## config.mk

```make
export PLATFORM = asap7
export DESIGN_NAME = matmul_apb_slave
export DESIGN_NICKNAME = d
export VERILOG_FILES = /design/src/rtl/matmul_apb_slave.sv
export SDC_FILE = /design/constraint.sdc
export NUM_CORES = 1
export LEC_CHECK = 0
export ABC_AREA = 1
export BUFFER_PORTS_ARGS = -buffer_cell BUFx2_ASAP7_75t_R
export CAP_MARGIN = 20
export CORE_ASPECT_RATIO = 1.2
export CORE_MARGIN = 1.5
export CORE_UTILIZATION = 54
export CORNER = TC
export CTS_BUF_LIST = BUFx16f_ASAP7_75t_R
export DETAILED_ROUTE_END_ITERATION = 8
export PLACE_DENSITY = 0.79
export SYNTH_ARGS = -nofsm -noshare
export SYNTH_HDL_FRONTEND = slang
export SYNTH_SLANG_ARGS = --single-unit
export TNS_END_PERCENT = 20
```

## constraint.sdc

```tcl
# times in ps, capacitances in fF
create_clock -name clk_i -period 450 [get_ports clk_i]
set_input_delay 112.5 -clock clk_i [delete_from_list [all_inputs] [get_ports clk_i]]
set_output_delay 112.5 -clock clk_i [all_outputs]
set_load 0.5 [all_outputs]
```

## src/rtl/matmul_apb_slave.sv

```systemverilog
// APB register front-end for the matmul core: operand rows, control/status, result reads.
// Define MATMUL_APB_TIMEOUT_EN to bound result reads by TIMEOUT_CYC cycles.
module matmul_apb_slave #(
    parameter int BUS_WIDTH   = 32,
    parameter int ADDR_WIDTH  = 16,
    parameter int DATA_WIDTH  = 8,
    parameter int MAX_DIM     = 4,
    parameter int TIMEOUT_CYC = 16
) (
    input  logic                             clk_i,
    input  logic                             rst_ni,
    input  logic                             psel_i,
    input  logic                             penable_i,
    input  logic                             pwrite_i,
    input  logic [BUS_WIDTH/8-1:0]           pstrb_i,
    input  logic [ADDR_WIDTH-1:0]            paddr_i,
    input  logic [BUS_WIDTH-1:0]             pwdata_i,
    output logic                             pready_o,
    output logic                             pslverr_o,
    output logic [BUS_WIDTH-1:0]             prdata_o,
    input  logic                             busy_i,
    input  logic                             done_i,
    output logic                             start_o,
    output logic [MAX_DIM*BUS_WIDTH-1:0]     a_rows_o,
    output logic [MAX_DIM*BUS_WIDTH-1:0]     b_rows_o,
    output logic                             res_rd_o,
    output logic [$clog2(MAX_DIM*MAX_DIM)-1:0] res_idx_o,
    input  logic                             res_valid_i,
    input  logic [BUS_WIDTH-1:0]             res_data_i
);

    localparam int STRB_W   = BUS_WIDTH / 8;
    localparam int ROW_BITS = MAX_DIM * DATA_WIDTH;
    localparam int RES_N    = MAX_DIM * MAX_DIM;
    localparam int RX_W     = $clog2(RES_N);
    localparam int RI_W     = (MAX_DIM > 1) ? $clog2(MAX_DIM) : 1;
    localparam int WW       = ADDR_WIDTH - 2;

    localparam logic [WW-1:0] W_CTRL = WW'(0);
    localparam logic [WW-1:0] W_STAT = WW'(1);
    localparam logic [WW-1:0] W_A    = WW'(8);
    localparam logic [WW-1:0] W_B    = WW'(16);
    localparam logic [WW-1:0] W_RES  = WW'(64);
    localparam logic [WW-1:0] W_DIM  = WW'(MAX_DIM);
    localparam logic [WW-1:0] W_RN   = WW'(RES_N);

    function automatic logic [BUS_WIDTH-1:0] row_mask();
        logic [BUS_WIDTH-1:0] m;
        for (int i = 0; i < BUS_WIDTH; i++) m[i] = (i < ROW_BITS);
        return m;
    endfunction

    localparam logic [BUS_WIDTH-1:0] ROW_MASK = row_mask();

    function automatic logic [BUS_WIDTH-1:0] merge(
        input logic [BUS_WIDTH-1:0] old,
        input logic [STRB_W-1:0]    strb,
        input logic [BUS_WIDTH-1:0] data
    );
        logic [BUS_WIDTH-1:0] r;
        r = old;
        for (int b = 0; b < STRB_W; b++)
            if (strb[b]) r[b*8 +: 8] = data[b*8 +: 8];
        return r & ROW_MASK;
    endfunction

    typedef enum logic [1:0] {S_IDLE, S_ACCESS, S_WAIT_RES, S_RESP} state_t;
    typedef enum logic [2:0] {T_NONE, T_CTRL, T_STAT, T_A, T_B, T_RES} tgt_t;

    state_t               state_q, state_d;
    tgt_t                 tgt_q, dec_tgt;
    logic [RX_W-1:0]      dec_idx, res_idx_q;
    logic [RI_W-1:0]      row_q;
    logic                 write_q, err_q, done_q, start_q, res_rd_q;
    logic [BUS_WIDTH-1:0] res_q, rd_word;
    logic [BUS_WIDTH-1:0] a_q [MAX_DIM];
    logic [BUS_WIDTH-1:0] b_q [MAX_DIM];
    logic [WW-1:0]        word;
    logic                 setup, setup_err, res_go, xfer;
    logic                 start_req, busy_err, acc_err, commit;
    logic                 tmo, tmo_q;

    assign word = paddr_i[ADDR_WIDTH-1:2];

    always_comb begin
        dec_tgt = T_NONE;
        dec_idx = '0;
        unique case (1'b1)
            (word == W_CTRL): dec_tgt = T_CTRL;
            (word == W_STAT): dec_tgt = T_STAT;
            (word >= W_A && word < W_A + W_DIM): begin
                dec_tgt = T_A;
                dec_idx = RX_W'(word - W_A);
            end
            (word >= W_B && word < W_B + W_DIM): begin
                dec_tgt = T_B;
                dec_idx = RX_W'(word - W_B);
            end
            (word >= W_RES && word < W_RES + W_RN): begin
                dec_tgt = T_RES;
                dec_idx = RX_W'(word - W_RES);
            end
            default: ;
        endcase
        if (paddr_i[1:0] != 2'b00) dec_tgt = T_NONE;
    end

    assign setup     = (state_q == S_IDLE) & psel_i & ~penable_i;
    assign setup_err = (dec_tgt == T_NONE)
                     | ((dec_tgt == T_RES) & (pwrite_i | busy_i));
    assign res_go    = (dec_tgt == T_RES) & ~pwrite_i & ~busy_i;
    assign xfer      = psel_i & penable_i;

    assign start_req = pstrb_i[0] & pwdata_i[0];
    assign busy_err  = write_q & busy_i
                     & ((tgt_q == T_A) | (tgt_q == T_B)
                        | ((tgt_q == T_CTRL) & start_req));
    assign acc_err   = err_q | busy_err;
    assign commit    = (state_q == S_ACCESS) & xfer & write_q & ~acc_err;

    always_comb begin
        rd_word = '0;
        unique case (tgt_q)
            T_STAT:  rd_word = BUS_WIDTH'({done_q, busy_i});
            T_A:     rd_word = a_q[row_q];
            T_B:     rd_word = b_q[row_q];
            default: rd_word = '0;
        endcase
    end

    always_comb begin
        state_d   = state_q;
        pready_o  = 1'b0;
        pslverr_o = 1'b0;
        prdata_o  = '0;
        unique case (state_q)
            S_IDLE: begin
                if (setup) state_d = res_go ? S_WAIT_RES : S_ACCESS;
            end
            S_ACCESS: begin
                state_d = S_IDLE;
                if (xfer) begin
                    pready_o  = 1'b1;
                    pslverr_o = acc_err;
                    if (!write_q && !acc_err) prdata_o = rd_word;
                end
            end
            S_WAIT_RES: begin
                if (!xfer) state_d = S_IDLE;
                else if (res_valid_i || tmo) state_d = S_RESP;
            end
            S_RESP: begin
                state_d = S_IDLE;
                if (xfer) begin
                    pready_o  = 1'b1;
                    pslverr_o = tmo_q;
                    prdata_o  = tmo_q ? '0 : res_q;
                end
            end
            default: state_d = S_IDLE;
        endcase
    end

    always_ff @(posedge clk_i or negedge rst_ni) begin
        if (!rst_ni) begin
            state_q   <= S_IDLE;
            tgt_q     <= T_NONE;
            row_q     <= '0;
            write_q   <= 1'b0;
            err_q     <= 1'b0;
            res_idx_q <= '0;
            res_rd_q  <= 1'b0;
            res_q     <= '0;
            start_q   <= 1'b0;
            done_q    <= 1'b0;
            for (int i = 0; i < MAX_DIM; i++) begin
                a_q[i] <= '0;
                b_q[i] <= '0;
            end
        end else begin
            state_q  <= state_d;
            res_rd_q <= 1'b0;
            start_q  <= 1'b0;
            if (setup) begin
                tgt_q   <= dec_tgt;
                row_q   <= dec_idx[RI_W-1:0];
                write_q <= pwrite_i;
                err_q   <= setup_err;
                if (res_go) begin
                    res_rd_q  <= 1'b1;
                    res_idx_q <= dec_idx;
                end
            end
            if (state_q == S_WAIT_RES && xfer && res_valid_i)
                res_q <= res_data_i;
            if (commit) begin
                unique case (tgt_q)
                    T_A:     a_q[row_q] <= merge(a_q[row_q], pstrb_i, pwdata_i);
                    T_B:     b_q[row_q] <= merge(b_q[row_q], pstrb_i, pwdata_i);
                    T_CTRL:  start_q <= start_req;
                    default: ;
                endcase
            end
            // a completion pulse wins over a same-cycle clear
            if (done_i)
                done_q <= 1'b1;
            else if (start_q || (commit && tgt_q == T_STAT
                                 && pstrb_i[0] && pwdata_i[1]))
                done_q <= 1'b0;
        end
    end

`ifdef MATMUL_APB_TIMEOUT_EN
    localparam int CW = $clog2(TIMEOUT_CYC + 1);
    logic [CW-1:0] cnt_q;

    assign tmo = (state_q == S_WAIT_RES) & ~res_valid_i
               & (cnt_q == CW'(TIMEOUT_CYC - 1));

    always_ff @(posedge clk_i or negedge rst_ni) begin
        if (!rst_ni) begin
            cnt_q <= '0;
            tmo_q <= 1'b0;
        end else begin
            if (setup) begin
                cnt_q <= '0;
                tmo_q <= 1'b0;
            end else if (state_q == S_WAIT_RES) begin
                cnt_q <= cnt_q + CW'(1);
            end
            if (state_q == S_WAIT_RES && xfer && tmo) tmo_q <= 1'b1;
        end
    end
`else
    assign tmo   = 1'b0;
    assign tmo_q = 1'b0;
`endif

    always_comb begin
        a_rows_o = '0;
        b_rows_o = '0;
        for (int i = 0; i < MAX_DIM; i++) begin
            a_rows_o[i*BUS_WIDTH +: BUS_WIDTH] = a_q[i];
            b_rows_o[i*BUS_WIDTH +: BUS_WIDTH] = b_q[i];
        end
    end

    assign start_o   = start_q;
    assign res_rd_o  = res_rd_q;
    assign res_idx_o = res_idx_q;

endmodule
```

==> results.py <==
metrics = {
    "outcome": {
        "status": "finished, violations left",
        "failed_checks": "setup timing",
    },
    "timing": {
        "rsz0062_at_grt": "yes",
        "tightest_slew_ps": 296,
        "slew_headroom_pct": 7.47,
        "final-hold-violation-count": 0,
        "finClkSkew_ps": 6.18,
        "timing.final.crit_period_ps": 482,
        "setup_viol": 32,
        "fmax_mhz": 2080,
        "min_period_over_period_pct": 107,
        "slew_violations": 0,
        "fin_ws_ps": -31.7,
    },
    "power_and_ir_drop": {
        "powerDensity_mw_per_mm2": 3580,
        "ir_worst_vdd_mv": 2.58,
        "p_total_mw": 1.14,
        "p_leak_nw": 282,
    },
    "yosys": {
        "avgSynthCellArea_sq_um": 0.142,
        "synth-seq-cells": 304,
        "synth_area_sq_um": 264,
        "synthCells": 1855,
        "yosysSeqAreaShare_pct": 43.7,
        "yosys_warnings": 1,
        "ys_types": 30,
    },
    "setup_path": {
        "start_kind": "register",
        "path_cells": "AND2x2 -> BUFx12f -> NAND2x1 -> AND3x4 -> NOR2x2 -> NOR3x1 -> OAI22x1 -> BUFx3",
        "cp_slowest_cell": "DFFASRHQNx1",
        "r2r_slack_ps": 7,
        "cp.required_ps": 338,
        "cp_slowest_stage_delay_ps": 71,
        "r2r_end": "a_rows_o[37]",
        "crit_arrival_ps": 369,
        "rr_startpoint": "tgt_q[0]",
        "path_max_fanout": 49,
        "rr_worst_depth": 9,
        "end_kind": "primary output",
        "setup.worst_path.class": "reg -> out",
    },
    "floorplan": {
        "die_h_um": 27.2,
        "num_rows": 89,
        "die_area_sq_um": 631,
        "core-area_sq_um": 484,
        "initial_core_util_pct": 54.5,
        "io_pins": 388,
        "die_w_um": 23.2,
    },
    "place": {
        "port_buffers": 387,
        "place_hpwl_um": 5680,
        "pre_cts_ws_ps": -4.83,
        "place_area_sq_um": 306,
        "gp_congestion": 0.611,
    },
    "cells_and_area": {
        "diodes": 0,
        "final_common_cell": "OAI21x1",
        "design_area_sq_um": 318,
        "final_nets": 2593,
        "fillers": 2624,
        "area_delta_synth_final_pct": 20.3,
        "mostFrequentLayoutCells": "OAI21x1 (524), BUFx2 (375), DFFASRHQNx1 (304), TIEHIx1 (304), INVx1 (293)",
        "drive_above_1_share_pct": 25.4,
    },
    "cts": {
        "cts.sinks": 304,
        "hold_buffers": 0,
        "cts_tree": "built",
        "ctsRootBufferMaster": "BUFx16f",
        "cts-buffers-inserted": 17,
        "cts.clk_slew.worst_paths_ps": 19,
        "h-tree-depth": 1,
        "clk_path_buf_depth": 3,
        "clock_latency_ps": 73,
    },
    "run": {
        "max-cap-violations": 0,
    },
    "global_routing": {
        "overflow": 0,
        "grt_pass1_vias": 18344,
        "grt_max_degree": 129,
        "grtUsageTotal_pct": 14.7,
        "grt_pass1_wl_um": 11500,
    },
    "route": {
        "vias": 21167,
        "wl_um": 7960,
        "drtPass1Iterations": 4,
        "first_iter_violations": 546,
        "post_drt_wl_per_cell_um": 2.96,
        "drc": 0,
        "vias_per_cell": 7.87,
        "antenna_left": 0,
    },
    "hold_path": {
        "worstHoldPathType": "in -> async",
    },
}
[metal layers]
| metal | routed length [um] | share of wire [%] | track usage [%] |
|---|---|---|---|
| M5 | 277 | 3.5 | 2.83 |
| M7 | 0 | 0 | 0 |
| M2 | 2550 | 32 | 34.7 |
| M4 | 1300 | 16 | 5.26 |
| M6 | 0 | 0 | 0 |
| M3 | 3830 | 48 | 29.5 |
[where the power goes]
group | switching (mW) | leakage [nW] | internal, mW
Clock | 0.291 | 9.57 | 0.271
Sequential | 0.000734 | 45.0 | 0.461
Combinational | 0.0815 | 228 | 0.0297
Total | 0.374 | 282 | 0.762
[cell families (layout without fill, tap and decap cells)]
kind of cell | Yosys count | after routing | share of synthesized area (%)
AOI/OAI and AO/OA | 764 | 764 | 34.3
buffers and inverters | 438 | 792 | 9.77
and+or+nand+nor | 348 | 348 | 12.2
DFF | 304 | 304 | 43.7
other | 1 | 304 | 0.0166
[worst max path at each step]
stage	start	end	cells past startpoint
floorplan	tgt_q[2]	prdata_o[0]	8
global route	row_q[0]	prdata_o[1]	8
finish	row_q[0]	prdata_o[1]	8
global placement	psel_i	prdata_o[25]	8
detailed placement	psel_i	prdata_o[27]	8
CTS	row_q[0]	prdata_o[17]	8
[cells in the mapped netlist]
| cell type | n | area share [%] |
|---|---|---|
| OAI21x1 | 524 | 23 |
| DFFASRHQNx1 | 304 | 44 |
| OA21x2 | 69 | 2.7 |
| INVx3 | 2 | 0.055 |
| NOR3x1 | 3 | 0.18 |
| AOI22x1 | 64 | 3.5 |
| OA22x2 | 30 | 1.7 |
| OR3x1 | 3 | 0.099 |
| INVx1 | 296 | 4.9 |
| TIEHIx1 | 1 | 0.017 |
| BUFx6f | 26 | 1.4 |
| NAND3x2 | 2 | 0.22 |
| NAND3x1 | 6 | 0.36 |
| AND2x2 | 9 | 0.30 |
| NAND2x1 | 182 | 6.0 |
| OR4x1 | 2 | 0.077 |
| BUFx3 | 32 | 1.1 |
| AND3x1 | 70 | 2.3 |
| BUFx2 | 75 | 2.1 |
| INVx2 | 3 | 0.066 |
| BUFx4f | 4 | 0.18 |
| NAND2x2 | 9 | 0.50 |
| NOR2x2 | 3 | 0.17 |
| AO21x1 | 40 | 1.3 |
| AOI21x1 | 5 | 0.22 |
| NOR2x1 | 57 | 1.9 |
| AND4x1 | 1 | 0.039 |
| AND3x2 | 1 | 0.039 |
| OAI22x1 | 31 | 1.7 |
| AOI211x1 | 1 | 0.066 |
[flip-flops by register name (all words and copies together) (netlist names)]
name,cells
a_rows_o,128
b_rows_o,128
done_q,1
err_q,1
res_idx_o,4
res_q,32
res_rd_o,1
row_q,2
start_o,1
state_q,2
tgt_q,3
write_q,1
[worst max-delay path: cells and delay by family (launching register included)]
family	cells	cell delay [ps]
AND/OR/NAND/NOR	5	132
buffers and inverters	2	48
AO/OA/AOI/OAI	1	16
flip-flops	1	71
[cell type report]
cell class              instances  area [sq um]  area share, %
tie cells                     304          13.3           4.19
clock buffers                  17          5.45           1.72
well taps                     178          5.19           1.63
clock inverters                13         0.875          0.275
repair buffers                461          40.4           12.7
inverters                     301          13.4           4.22
multi-input cells            1112           124           39.0
flip-flops and latches        304           115           36.3
[what timing repair did]
action,4_1_cts,5_1_grt
setup buffers,9,0
cloned,11,0
pin swaps,14,4
setup endpoints to repair,32,32
gates resized for setup,81,7
[stage by stage]
stage	hold slack, ps	cells	util [%]	setup TNS [ps]
floorplan	54.7	2158	-	0
finish	42.4	2690	65.6	-801
global route	48.6	2690	65.6	-1111
detailed placement	56.9	2640	63.2	-23.8
CTS	51.7	2690	65.6	-587
global placement	56.4	2640	63.2	0
Note: power is estimated with default switching activity, not from simulation.
